<file path="src/rtl/sr_latch_driver.sv">
// sr_latch_driver: sequences writes into an external bank of WIDTH SR latches.
//
// A write is accepted in IDLE. The driver then pulses Reset on the bits that
// must end up 0 (CLEAR) and pulses Set on the bits that must end up 1 (SET).
// Splitting the write over two cycles means Set and Reset are never both high
// on the same bit. After reset release, one INIT cycle clears the whole bank.
//
// Build option: define SR_LATCH_DRIVER_VERIFY_EN to add a VERIFY cycle that
// compares the latch outputs Q against the written word and updates Mismatch.
// Without it, Q is ignored, Mismatch is tied low and Done pulses during SET.
//
// Ports:
//   Clk       in   sole clock, rising edge
//   Rst       in   synchronous active-high reset
//   WrValid   in   write request valid
//   WrData    in   [WIDTH] word to store
//   WrReady   out  driver can accept a write (high in IDLE only)
//   Set       out  [WIDTH] per-bit set command
//   Reset     out  [WIDTH] per-bit reset command
//   En        out  latch bank enable
//   Q         in   [WIDTH] latch outputs, read back in VERIFY
//   Done      out  one-cycle pulse when a write completes
//   Mismatch  out  last verified write read back wrong
//
// All outputs come straight from flops: each one is decoded from the state
// being entered and registered on the same edge as the state.

module sr_latch_driver #(
    parameter int unsigned WIDTH = 4
) (
    input  logic             Clk,
    input  logic             Rst,
    input  logic             WrValid,
    input  logic [WIDTH-1:0] WrData,
    output logic             WrReady,
    output logic [WIDTH-1:0] Set,
    output logic [WIDTH-1:0] Reset,
    output logic             En,
    input  logic [WIDTH-1:0] Q,
    output logic             Done,
    output logic             Mismatch
);

    localparam logic [2:0] st_init   = 3'd0;
    localparam logic [2:0] st_idle   = 3'd1;
    localparam logic [2:0] st_clear  = 3'd2;
    localparam logic [2:0] st_set    = 3'd3;
`ifdef SR_LATCH_DRIVER_VERIFY_EN
    localparam logic [2:0] st_verify = 3'd4;
`endif

    logic [2:0]       state_q, state_d;
    logic             hold_q;
    logic [WIDTH-1:0] data_q, data_d;
    logic [WIDTH-1:0] set_q, set_d;
    logic [WIDTH-1:0] reset_q, reset_d;
    logic             en_q, en_d;
    logic             ready_q, ready_d;
    logic             done_q, done_d;

    // Next state. hold_q marks "just left reset": INIT is parked for one more
    // edge so that the first cycle after release shows the INIT outputs while
    // the cycles spent in reset show all-zero outputs.
    always_comb begin
        state_d = state_q;
        data_d  = data_q;
        case (state_q)
            st_init:  state_d = hold_q ? st_init : st_idle;
            st_idle: begin
                if (WrValid && ready_q) begin
                    data_d  = WrData;
                    state_d = st_clear;
                end
            end
            st_clear: state_d = st_set;
`ifdef SR_LATCH_DRIVER_VERIFY_EN
            st_set:    state_d = st_verify;
            st_verify: state_d = st_idle;
`else
            st_set:    state_d = st_idle;
`endif
            default:  state_d = st_init;
        endcase
    end

    // Output decode of the state being entered; uses data_d so CLEAR already
    // sees the word captured on the accepting edge.
    always_comb begin
        set_d   = '0;
        reset_d = '0;
        en_d    = 1'b0;
        ready_d = 1'b0;
        done_d  = 1'b0;
        case (state_d)
            st_init: begin
                reset_d = '1;
                en_d    = 1'b1;
            end
            st_idle:  ready_d = 1'b1;
            st_clear: begin
                reset_d = ~data_d;
                en_d    = 1'b1;
            end
            st_set: begin
                set_d = data_d;
                en_d  = 1'b1;
`ifndef SR_LATCH_DRIVER_VERIFY_EN
                done_d = 1'b1;
`endif
            end
`ifdef SR_LATCH_DRIVER_VERIFY_EN
            st_verify: done_d = 1'b1;
`endif
            default: ;
        endcase
    end

    always_ff @(posedge Clk) begin
        if (Rst) begin
            state_q <= st_init;
            hold_q  <= 1'b1;
            data_q  <= '0;
            set_q   <= '0;
            reset_q <= '0;
            en_q    <= 1'b0;
            ready_q <= 1'b0;
            done_q  <= 1'b0;
        end else begin
            state_q <= state_d;
            hold_q  <= 1'b0;
            data_q  <= data_d;
            set_q   <= set_d;
            reset_q <= reset_d;
            en_q    <= en_d;
            ready_q <= ready_d;
            done_q  <= done_d;
        end
    end

`ifdef SR_LATCH_DRIVER_VERIFY_EN
    logic mismatch_q, mismatch_d;

    // Q has settled by the end of VERIFY; the flag then holds until the next
    // VERIFY, surviving later accepts.
    always_comb begin
        mismatch_d = mismatch_q;
        if (state_q == st_verify) begin
            mismatch_d = (Q != data_q);
        end
    end

    always_ff @(posedge Clk) begin
        if (Rst) begin
            mismatch_q <= 1'b0;
        end else begin
            mismatch_q <= mismatch_d;
        end
    end

    assign Mismatch = mismatch_q;
`else
    logic unused_q;
    assign unused_q = ^Q;
    assign Mismatch = 1'b0;
`endif

    assign WrReady = ready_q;
    assign Set     = set_q;
    assign Reset   = reset_q;
    assign En      = en_q;
    assign Done    = done_q;

endmodule

</file>
<file path="config.mk">
export PLATFORM = ihp-sg13g2
export DESIGN_NAME = sr_latch_driver
export DESIGN_NICKNAME = d
export VERILOG_FILES = /design/src/rtl/sr_latch_driver.sv
export SDC_FILE = /design/constraint.sdc
export NUM_CORES = 1
export LEC_CHECK = 0
export ABC_AREA = 1
export CORE_AREA = 20 20 83 86
export DETAILED_ROUTE_END_ITERATION = 7
export DIE_AREA = 0 0 103 106
export DONT_BUFFER_PORTS = 1
export PLACE_DENSITY_LB_ADDON = 0.1
export SYNTH_ARGS = -nofsm -noshare
export SYNTH_HDL_FRONTEND = slang
export SYNTH_SLANG_ARGS = --single-unit
export TNS_END_PERCENT = 10
</file>
<file path="constraint.sdc">
create_clock -name Clk -period 1.29 [get_ports Clk]
set_input_delay 0 -clock Clk [delete_from_list [all_inputs] [get_ports Clk]]
set_output_delay 0 -clock Clk [all_outputs]
set_load 0.05 [all_outputs]
</file>
Word-level counts from Yosys, hierarchy flattened
Cells that the tools add are included.
- reductions and logical operators: 5
- bitwise operators: 2
- mux-type cells: 10
- equality and inequality tests: 6
- operators with widths (operator ; number):
    $eq A3 B2 Y1 const B ; 4
    $pmux W3 S4 ; 1
    $mux W4 ; 2
    $pmux W4 S2 ; 1
    $eq A3 B1 Y1 const B ; 2
    $logic_not A3 Y1 ; 2
    $mux W1 ; 5
    $not A4 Y4 ; 1
    $mux W3 ; 1
    $reduce_or A3 Y1 ; 1
    $reduce_or A2 Y1 ; 1
    $logic_and A1 B1 Y1 ; 1
    $not A1 Y1 ; 1
- input bits: 11
- register bits after elaboration: 19
- logic and storage cells: 31
- output and inout port bits: 12

Longest topological paths before layout
Gate-level depths: netlist (run 1).
- word-level depth: 6
- gate-level depth with buffers: 6
- depth with buffers taken out: 6

Least setup slack after synthesis (run 1)
OpenSTA, ideal clock, no wires.
- path kind: register -> register
- from: register ready_q, in the netlist WrReady
- to: register data_q[0]
- data arrival time: 0.716 ns
- cell stages (with the launch flop): 5
- setup slack: 0.444 ns
- required time: 1.160 ns
- cells stage by stage: dfrbpq_1 > nand2_2 > nor2_2 > nor2_1 > nor3_1
- word-level cells in the longest chain between the ends: 3
- RTL lines (element ; RTL line ; text):
    start: declaration ; 58 ; logic ready_q, ready_d;
    start signal: assignment ; 135 ; ready_q <= ready_d;
    $logic_and A1 B1 Y1 ; 70 ; if (WrValid && ready_q) begin
    $mux W4 ; 70 ;
    $mux W4 ; 67 ; case (state_q)
    end signal: assignment ; 131 ; data_q <= data_d;
    end: declaration ; 54 ; logic [WIDTH-1:0] data_q, data_d;
Every way passes these cells.
A chain may end at the register's enable or synchronous reset.

Final worst setup path (run 1)
- from: input port Rst
- to: register set_q[0], in the netlist Set[0]
- word-level cells in the longest chain between the ends: 1
- RTL lines (element ; RTL line ; text):
    start: declaration ; 32 ; input logic Rst,
    $reduce_or A2 Y1 (no source line) ; - ;
    end signal: assignment ; 132 ; set_q <= set_d;
    end: declaration ; 55 ; logic [WIDTH-1:0] set_q, set_d;
Every way passes these cells.

==> flow_metrics.env, run 1 <==
export IMPL_setup_ws_ns=0.457
export IMPL_crit_path_max_fanout=8
export IMPL_grt_antenna_before_repair=0
export IMPL_tap_cell_count=0
export IMPL_drive_gt1_frac=0.133
export IMPL_dp_slack_ns=0.498
export IMPL_wl_metal2_um=1100
export IMPL_fin_crit_sh=0.646
export IMPL_postRouteWirelength_um=2060
export IMPL_grt_overflow=0
export IMPL_die_height_um=106
export IMPL_critPathLaunch="Rst"
export IMPL_r2r_start="state_q[1]$_SDFF_PP0_"
export IMPL_relSlewSlack=0.907
export IMPL_crit_arrival_ns=0.89
export IMPL_io_pins=23
export IMPL_yosysSeqAreaShare=0.671
export IMPL_grt_max_degree=14
export IMPL_synth_xor_area_frac=0
export IMPL_synth_compound_area_frac=0.00691
export IMPL_grt_pass1_vias=514
export IMPL_cellPowerDensity_nw_per_um2=681
export IMPL_synth_comb_area_leader="simple AND/OR/NAND/NOR gates"
export IMPL_clkTransAtPathRegs_ns=0.06
export IMPL_final_nets=109
export IMPL_syn_avg_cell_area_um2=19.0
export IMPL_clock_sinks=18
export IMPL_cts_max_level=2
export IMPL_synth_cell_types=14
export IMPL_wire_per_inst_um=21.0
export IMPL_fp_dieW_um=103
export IMPL_status="complete, no violations"
export IMPL_cts_buffer_depth=2
export IMPL_place_congestion=0.490
export IMPL_hold_viol_final=0
export IMPL_syn_area_um2=1310
export IMPL_fmax_mhz=1200
export IMPL_remaining_drc_errors=0
export IMPL_tightest_slew_ns=0.234
export IMPL_grt_pass1_wl_um=3120
export IMPL_cts_resized_gates=0
export IMPL_cts_buffers_inserted=5
export IMPL_slew_viol_final=0
export IMPL_holdCritStartpoint="WrData[0]"
export IMPL_finClkSkew_ns=0.00743
export IMPL_rows=16
export IMPL_rsz0062_at_grt="false"
export IMPL_drt_iter0_drc=19
export IMPL_ys_warn_count=1
export IMPL_initial_core_util=0.348
export IMPL_fill_cells=247
export IMPL_yosys_register_bits=18
export IMPL_setup_viol_count_final=0
export IMPL_cts_tree="done"
export IMPL_path_class="in -> reg"
export IMPL_drt_first_pass_iters=3
export IMPL_port_buffers=0
export IMPL_worstHoldPathType="in -> reg"
export IMPL_root_buffer="buf_2"
export IMPL_p_leak_nw=140
export IMPL_wl_metal3_um=960
export IMPL_dr_total_vias=484
export IMPL_grt_usage=0.0285
export IMPL_fin_setup_tns_ns=0
export IMPL_cp_end_kind="register"
export IMPL_synth_mux_area_frac=0
export IMPL_synthCells=69
export IMPL_drv_cap=0
export IMPL_drv_fanout=0
export IMPL_vias_per_cell=4.94
export IMPL_ant_nets=0
export IMPL_peakVddDrop_uv=2810
export IMPL_critPathLaunchType="input pin"
export IMPL_synth_simple_gate_area_frac=0.267
export IMPL_clk_latency_ns=0.19
export IMPL_diodes=0
export IMPL_route_metal4_wl_um=0
export IMPL_area_growth_synth_to_final_pct=19.2
export IMPL_cts_setup_buffers=0
export IMPL_coreArea_um2=3770
export IMPL_fin_crit_ns=0.833
export IMPL_die_area_um2=10900
export IMPL_required_ns=1.35
export IMPL_final_cell_mix="dfrbpq_1 (18), tiehi (18), nor2_1 (14)"
cells in the mapped netlist:
| library cell | instances | share of area |
|---|---|---|
| tielo | 1 | 0.0055 |
| nand2_2 | 3 | 0.025 |
| inv_4 | 1 | 0.0083 |
| nor3_2 | 3 | 0.037 |
| tiehi | 1 | 0.0055 |
| nand3_1 | 1 | 0.0069 |
| nor3_1 | 13 | 0.090 |
| dfrbpq_1 | 18 | 0.67 |
| inv_1 | 6 | 0.025 |
| buf_1 | 2 | 0.011 |
| nor2_1 | 14 | 0.077 |
| nand2_1 | 4 | 0.022 |
| o21ai_1 | 1 | 0.0069 |
| nor2_2 | 1 | 0.0083 |
cells by family (layout without fill, tap and decap cells):
group,Yosys count,after routing
other cells,2,19
buf+inv,9,21
flops,18,18
compound gates,1,1
simple gates,39,39
layout make-up:
class	instances	area [um^2]	area share
multi-input combinational	40	359	0.229
timing repair buffer	7	87.1	0.0556
clock buffer	5	45.4	0.0290
inverter	7	43.5	0.0278
tie	19	138	0.0881
clock inverter	2	10.9	0.00695
sequential	18	882	0.563
metrics by stage:
stage / hold slack [ns] / cells / power, mW / util / cell area, um^2
2_1_floorplan: 0.0322 / 86 / 0.855 / - / 1440
3_3_place_gp: 0.0368 / 85 / 0.863 / 0.379 / 1430
3_5_place_dp: 0.0364 / 85 / 0.863 / 0.379 / 1430
4_1_cts: 0.0205 / 96 / 1.07 / 0.411 / 1550
5_1_grt: 0.0267 / 98 / 1.10 / 0.415 / 1570
6_report: 0.0171 / 98 / 1.07 / 0.415 / 1570
critical path: stages:
cell	delay, ns
dlygate4sd3_1	0.37
buf_1	0.16
inv_1	0.09
nand2_2	0.13
nor3_1	0.14
worst paths after layout:
path	cells past startpoint	slack (ns)	endpoint
setup / recovery	5	0.46	Set[0]$_SDFF_PP0_
hold / removal	2	0.02	data_q[0]$_SDFF_PP0_
setup reg to reg	5	0.47	Set[0]$_SDFF_PP0_
hold reg to reg	2	0.33	data_q[2]$_SDFF_PP0_
per-layer routing:
metal,up-vias,global-route usage,share of wire
Metal1,273,-,-
Metal5,-,0,0
Metal3,0,0.0458,0.47
Metal2,211,0.0722,0.53
Metal4,0,0,0
what timing repair did:
| action | in CTS | in global routing |
|---|---|---|
| hold endpoints to repair | 13 | 0 |
| hold buffers | 4 | 0 |
| setup endpoints to repair | 0 | 0 |
flip-flops by register name, indices dropped and copies added (netlist names):
signal	count
state_q	2
hold_q	1
Set	4
data_q	4
Reset	4
WrReady	1
En	1
Done	1
where the power goes:
group	internal, mW	total (mW)	switching [mW]
clock	0.0816	0.203	0.121
combinational	0.0195	0.0608	0.0413
sequential	0.777	0.803	0.0255
total	0.878	1.07	0.188
No activity file was read; power rests on OpenSTA's default activity.
==> run 2: changes to the inputs <==
--- a/config.mk
+++ b/config.mk
@@ -5,7 +5,7 @@
 export SDC_FILE = /design/constraint.sdc
 export NUM_CORES = 1
 export LEC_CHECK = 0
-export ABC_AREA = 1
+export ABC_AREA = 0
 export CORE_AREA = 20 20 83 86
 export DETAILED_ROUTE_END_ITERATION = 7
 export DIE_AREA = 0 0 103 106
==> constraint.sdc (replaced) <==
create_clock -name Clk -period 0.8 [get_ports Clk]
set_input_delay 0 -clock Clk [delete_from_list [all_inputs] [get_ports Clk]]
set_output_delay 0 -clock Clk [all_outputs]
set_load 0.05 [all_outputs]
==> run 2 against run 1 <==
The run now ends with hold timing unresolved. Via count fell by 8.5%. Critical path depth down 2. Critical endpoint is now data_q[2]$_SDFF_PP0_. First-iteration DRC count grew 21%. Total power up 63%. Worst setup slack worse by 0.44 ns. Sequential cell count unchanged. Count of clock-buffer cells in the layout rose by 1. Non-clock buffer count is 8 higher. Wire length is 5.4% lower. Cell count unchanged.
==> flow_metrics.env, run 2 <==
export IMPL_fmax_mhz=1270
export IMPL_ant_nets=0
export IMPL_violations="hold timing"
export IMPL_rsz0062_at_grt="true"
export IMPL_finClkSkew_ns=0.0106
export IMPL_vias_per_cell=4.52
export IMPL_fin_crit_sh=0.981
export IMPL_required_ns=0.87
export IMPL_port_buffers=0
export IMPL_crit_buf_inv=1
export IMPL_critPathLaunchType="register"
export IMPL_cts_tree="done"
export IMPL_synth_top_area_frac=0.649
export IMPL_cpMaxStageDelayCell="dfrbpq_2"
export IMPL_coreArea_um2=3770
export IMPL_relSlewSlack=0.908
export IMPL_synth_area_leader_cell="dfrbpq_1"
export IMPL_slew_viol_final=0
export IMPL_max_stage_delay_ns=0.22
export IMPL_p_leak_nw=136
export IMPL_crit_path_max_fanout=8
export IMPL_fin_crit_ns=0.785
export IMPL_clkTransAtPathRegs_ns=0.06
export IMPL_diodes=0
export IMPL_cellPowerDensity_nw_per_um2=1030
export IMPL_fin_util=0.448
export IMPL_clk_latency_ns=0.19
export IMPL_rows=16
export IMPL_final_common_cell="tiehi"
export IMPL_synth_xor_area_frac=0
export IMPL_fin_setup_tns_ns=0
export IMPL_synth_mux_area_frac=0.0534
export IMPL_grt_overflow=0
export IMPL_area_growth_synth_to_final_pct=24.3
export IMPL_die_area_um2=10900
export IMPL_final_cell_mix="tiehi (18), dfrbpq_1 (15), nor2b_1 (8), buf_1 (8), dlygate4sd3_1 (7)"
export IMPL_cts_buffer_depth=2
export IMPL_tap_cell_count=0
export IMPL_crit_end="data_q[2]$_SDFF_PP0_"
export IMPL_r2r_cells=3
export IMPL_yosys_register_bits=18
export IMPL_peakVddDrop_uv=6040
export IMPL_syn_area_um2=1360
export IMPL_setup_viol_count_final=0
export IMPL_r2r_slack_ns=0.02
export IMPL_wire_per_inst_um=19.9
export IMPL_cts_buffers_inserted=5
export IMPL_grt_max_degree=20
export IMPL_grt_antenna_before_repair=0
export IMPL_drt_iter0_drc=23
export IMPL_worstPathCellList="and4_1, buf_8, mux2_1"
export IMPL_timing_hold_ws_ns=-0.161
export IMPL_power_mw=1.74
export IMPL_critPathLaunch="state_q[0]$_SDFF_PP0_"
export IMPL_critical_path_depth=3
export IMPL_synth_top_cells_by_count="dfrbpq_1 (18), nor2b_1 (8), a21o_1 (5), nor2_1 (5)"
export IMPL_final_nets=108
export IMPL_synth_comb_area_leader="simple AND/OR/NAND/NOR gates"
export IMPL_drv_fanout=0
export IMPL_initial_core_util=0.360
export IMPL_io_pins=23
export IMPL_tightest_slew_ns=0.230
export IMPL_root_buffer="buf_2"
export IMPL_postRouteWirelength_um=1950
export IMPL_synth_compound_area_frac=0.0668
export IMPL_grt_usage=0.0280
export IMPL_worstHoldPathType="in -> reg"
export IMPL_place_congestion=0.489
export IMPL_fill_cells=233
export IMPL_post_dp_cell_area_um2=1500
export IMPL_yosysMostFrequentCell="dfrbpq_1"
export IMPL_yosysSeqAreaShare=0.649
export IMPL_grt_pass1_wl_um=3050
export IMPL_synth_simple_gate_area_frac=0.168
export IMPL_r2r_start="state_q[0]$_SDFF_PP0_"
export IMPL_drive_gt1_frac=0.122
export IMPL_path_class="reg -> reg"
export IMPL_synthTopCellsByArea="dfrbpq_1 (65%), mux2_1 (5.3%), nor2b_1 (5.3%), a21o_1 (4.7%), and2_1 (2.7%)"
export IMPL_dr_total_vias=443
export IMPL_clock_sinks=18
export IMPL_status="finished with violations"
export IMPL_cp_end_kind="register"
export IMPL_fin_area_um2=1690
export IMPL_synth_cell_types=20
export IMPL_grt_pass1_vias=479
export IMPL_remaining_drc_errors=0
export IMPL_ys_warn_count=1
export IMPL_fp_dieW_um=103
export IMPL_crit_arrival_ns=0.85
export IMPL_cts_max_level=2
export IMPL_crit_family="flip-flops"
export IMPL_hold_viol_final=18
export IMPL_synthCells=62
export IMPL_drv_cap=0
export IMPL_r2r_end="data_q[2]$_SDFF_PP0_"
export IMPL_die_height_um=106
export IMPL_synth_flop_cell="dfrbpq_1"
export IMPL_syn_avg_cell_area_um2=21.9
export IMPL_drt_first_pass_iters=3
## run 2: layout make-up
class                   instances  area, um^2  area share
multi-input cells              36         396       0.234
clock buffers                   6        52.6      0.0311
repair buffers                 15         189       0.112
tie cells                      19         138      0.0816
clock inverters                 2        10.9     0.00644
flip-flops and latches         18         887       0.525
inverters                       2        16.3     0.00967
## run 2: where the power goes
part           internal (mW)  switching [mW]  total, mW
clock                  0.146           0.201      0.347
combinational         0.0520          0.0447     0.0968
sequential              1.25          0.0409       1.29
## run 2: kinds of logic (layout without fill, tap and decap cells)
kind of cell           after synthesis  after routing
AND/OR/NAND/NOR                     24             24
flip-flops                          18             18
AO/OA/AOI/OAI                        8              8
buffers and inverters                6             25
multiplexers                         4              4
other                                2             19
## run 2: worst min path at each step
stage,from,endpoint,slack (ns),depth (start not counted)
after detailed placement,Rst,hold_q$_DFF_P_,0.04,0
after global placement,Rst,hold_q$_DFF_P_,0.04,0
final,Rst,hold_q$_DFF_P_,-0.16,0
after global routing,Rst,hold_q$_DFF_P_,-0.19,0
after CTS,Rst,hold_q$_DFF_P_,-0.17,0
after floorplan,Rst,hold_q$_DFF_P_,0.03,0
## run 2: stage by stage
step                setup WS, ns  cells
floorplan                 0.0177     79
global placement        -0.00515     82
detailed placement      -0.00294     82
CTS                      0.00422     94
global route             -0.0268     98
finish                    0.0155     98
## run 2: routing by layer
layer	routed length (um)	part of all wire	vias to the layer above	GRT usage
Metal1	-	-	269	-
Metal2	1050	0.54	172	0.0708
Metal3	891	0.46	2	0.0451
Metal4	5	0.0026	0	0
Metal5	0	0	-	0
## run 2: timing repair
| action | in CTS | in global routing |
|---|---|---|
| hold buffers | 3 | 4 |
| hold endpoints to repair | 18 | 18 |
| setup buffers | 1 | 0 |
| setup endpoints to repair | 4 | 12 |
| pin swaps | 1 | 1 |
| resized for setup | 2 | 1 |
==> run 3: changes to the inputs <==
--- a/config.mk
+++ b/config.mk
@@ -5,8 +5,9 @@
 export SDC_FILE = /design/constraint.sdc
 export NUM_CORES = 1
 export LEC_CHECK = 0
-export ABC_AREA = 0
+export ABC_AREA = 1
 export CORE_AREA = 20 20 83 86
+export CTS_BUF_LIST = sg13g2_buf_4 sg13g2_buf_8
 export DETAILED_ROUTE_END_ITERATION = 7
 export DIE_AREA = 0 0 103 106
 export DONT_BUFFER_PORTS = 1
==> run 3 against run 2 <==
The flow now finishes without violations. Non-clock buffer count is 1 lower. Register-to-register slack better by 0.03 ns. Worst hold slack better by 0.16 ns. Count of clock-buffer cells in the layout is 1 lower. Largest cell class unchanged. Largest power group unchanged.
==> flow_metrics.env, run 3 (synthesis gave the netlist of run 1 again) <==
export IMPL_cts_buffers_inserted=5
export IMPL_comb_power_share=0.060
export IMPL_fp_dieW_um=103
export IMPL_diodes=0
export IMPL_path_class="reg -> reg"
export IMPL_fin_crit_sh=0.940
export IMPL_crit_path_max_fanout=7
export IMPL_wl_metal2_um=1290
export IMPL_cellPowerDensity_nw_per_um2=1110
export IMPL_vias_per_cell=4.68
export IMPL_coreArea_um2=3770
export IMPL_fill_cells=240
export IMPL_switching_share=0.170
export IMPL_route_metal4_wl_um=20
export IMPL_cts_buffer_depth=2
export IMPL_cts_max_level=2
export IMPL_required_ns=0.86
export IMPL_seqPwrFrac=0.700
export IMPL_cp_end_kind="register"
export IMPL_fmax_mhz=1330
export IMPL_fin_setup_tns_ns=0
export IMPL_drt_iter0_drc=18
export IMPL_crit_arrival_ns=0.81
export IMPL_critPathLaunchType="register"
export IMPL_worstHoldPathType="in -> reg"
export IMPL_grt_max_degree=13
export IMPL_tap_cell_count=0
export IMPL_final_cell_mix="tiehi (18), dfrbpq_1 (16), nor2_1 (14)"
export IMPL_clkTransAtPathRegs_ns=0.04
export IMPL_status="complete, no violations"
export IMPL_final_common_cell="tiehi"
export IMPL_multi_input_area_um2=367
export IMPL_r2r_end="Reset[3]$_SDFF_PP0_"
export IMPL_fin_area_um2=1680
export IMPL_cts_tree="done"
export IMPL_timing_hold_ws_ns=0.00206
export IMPL_fin_crit_ns=0.752
export IMPL_clock_sinks=18
export IMPL_hold_viol_final=0
export IMPL_wire_per_inst_um=20.3
export IMPL_io_pins=23
export IMPL_peakVddDrop_uv=3220
export IMPL_r2r_cells=5
export IMPL_setup_ws_ns=0.0477
export IMPL_ant_nets=0
export IMPL_power_mw=1.86
export IMPL_grt_usage=0.0309
export IMPL_whs_endpoint="Set[0]$_SDFF_PP0_"
export IMPL_clk_latency_ns=0.19
export IMPL_postRouteWirelength_um=2150
export IMPL_root_buffer="buf_4"
export IMPL_post_dp_cell_area_um2=1430
export IMPL_drv_cap=0
export IMPL_p_leak_nw=136
export IMPL_tightest_slew_ns=0.235
export IMPL_switchingPower_uw=317
export IMPL_grt_antenna_before_repair=0
export IMPL_drt_first_pass_iters=3
export IMPL_die_area_um2=10900
export IMPL_r2r_slack_ns=0.05
export IMPL_final_nets=116
export IMPL_holdCritStartpoint="Rst"
export IMPL_rows=16
export IMPL_finClkSkew_ns=0.00705
export IMPL_pwr_share_clk=0.240
export IMPL_grt_overflow=0
export IMPL_grt_pass1_vias=530
export IMPL_rsz0062_at_grt="true"
export IMPL_intPower_mw=1.54
export IMPL_remaining_drc_errors=0
export IMPL_port_buffers=0
export IMPL_register_area_um2=885
export IMPL_relSlewSlack=0.906
export IMPL_die_height_um=106
export IMPL_dp_hpwl_um=1550
export IMPL_wl_metal3_um=838
export IMPL_slew_viol_final=0
export IMPL_initial_core_util=0.348
export IMPL_r2r_start="WrReady$_SDFF_PP0_"
export IMPL_setup_viol_count_final=0
export IMPL_drv_fanout=0
export IMPL_dr_total_vias=496
export IMPL_grt_pass1_wl_um=3320
export IMPL_whs_path_depth=3
export IMPL_dp_slack_ns=0.0146
export IMPL_place_congestion=0.459
export IMPL_drive_gt1_frac=0.170
export IMPL_area_growth_synth_to_final_pct=27.8
==> run 3: changes by cell type in the layout (fill, tap and decap cells not counted), sizes merged, moves of 2 or more <==
cell	before	now
nor3	3	16
nor2	5	15
nor2b	8	0
nand2	0	7
inv	4	10
a21o	5	0
and2	4	0
mux2	4	0
a21oi	3	0
dlygate4sd3	7	5
==> run 3: area by class of cell <==
cell class | instances | share of cell area
Clock buffer | 5 | 0.0432
Clock inverter | 3 | 0.00973
Inverter | 7 | 0.0259
Multi-Input combinational cell | 40 | 0.218
Sequential cell | 18 | 0.528
Tie cell | 19 | 0.0822
Timing Repair Buffer | 14 | 0.0930
==> run 3: how the worst max path moves through the flow <==
| stage | from | endpoint | slack [ns] | cells after the start |
|---|---|---|---|---|
| global route | state_q[1]$_SDFF_PP0_ | data_q[2]$_SDFF_PP0_ | -0.05 | 5 |
| finish | WrReady$_SDFF_PP0_ | Reset[3]$_SDFF_PP0_ | 0.05 | 5 |
| floorplan | WrReady$_SDFF_PP0_ | data_q[0]$_SDFF_PP0_ | 0.05 | 4 |
| detailed placement | state_q[1]$_SDFF_PP0_ | Reset[0]$_SDFF_PP0_ | 0.01 | 5 |
| global placement | state_q[1]$_SDFF_PP0_ | Reset[0]$_SDFF_PP0_ | 0.02 | 5 |
| CTS | state_q[1]$_SDFF_PP0_ | Set[0]$_SDFF_PP0_ | 0.01 | 4 |
==> run 3: worst max-delay path, stage by stage, from the launching register on <==
cell and delay (ns):
dfrbpq_2 0.19, nand2_2 0.11, buf_1 0.10, nor3_2 0.11, nor2_1 0.06, nor2_1 0.06
==> run 3: per-layer routing <==
| metal | GRT usage | part of all wire |
|---|---|---|
| Metal3 | 0.0438 | 0.39 |
| Metal2 | 0.0864 | 0.60 |
| Metal4 | 0 | 0.0093 |
| Metal5 | 0 | 0 |
==> run 3: repair_timing <==
action                                  4_1_cts  5_1_grt
endpoints found under the setup margin        2       13
pin swaps                                     1        3
setup buffers                                 2        4
gates resized for setup                       0        2
hold endpoints to repair                     13        0
hold buffers                                  5        0
==> run 3: power by group through the flow <==
stage	Combinational [mW]	Sequential, mW	Clock, mW
2_1_floorplan	0.0611	1.32	0
5_1_grt	0.128	1.30	0.503
3_3_place_gp	0.0759	1.32	0
4_1_cts	0.106	1.30	0.467
6_report	0.112	1.30	0.446
3_5_place_dp	0.0767	1.32	0
==> run 3: per-stage QoR <==
| step | std cells | util |
|---|---|---|
| floorplan | 86 | - |
| global placement | 85 | 0.379 |
| detailed placement | 85 | 0.379 |
| CTS | 100 | 0.431 |
| global route | 106 | 0.445 |
| finish | 106 | 0.445 |
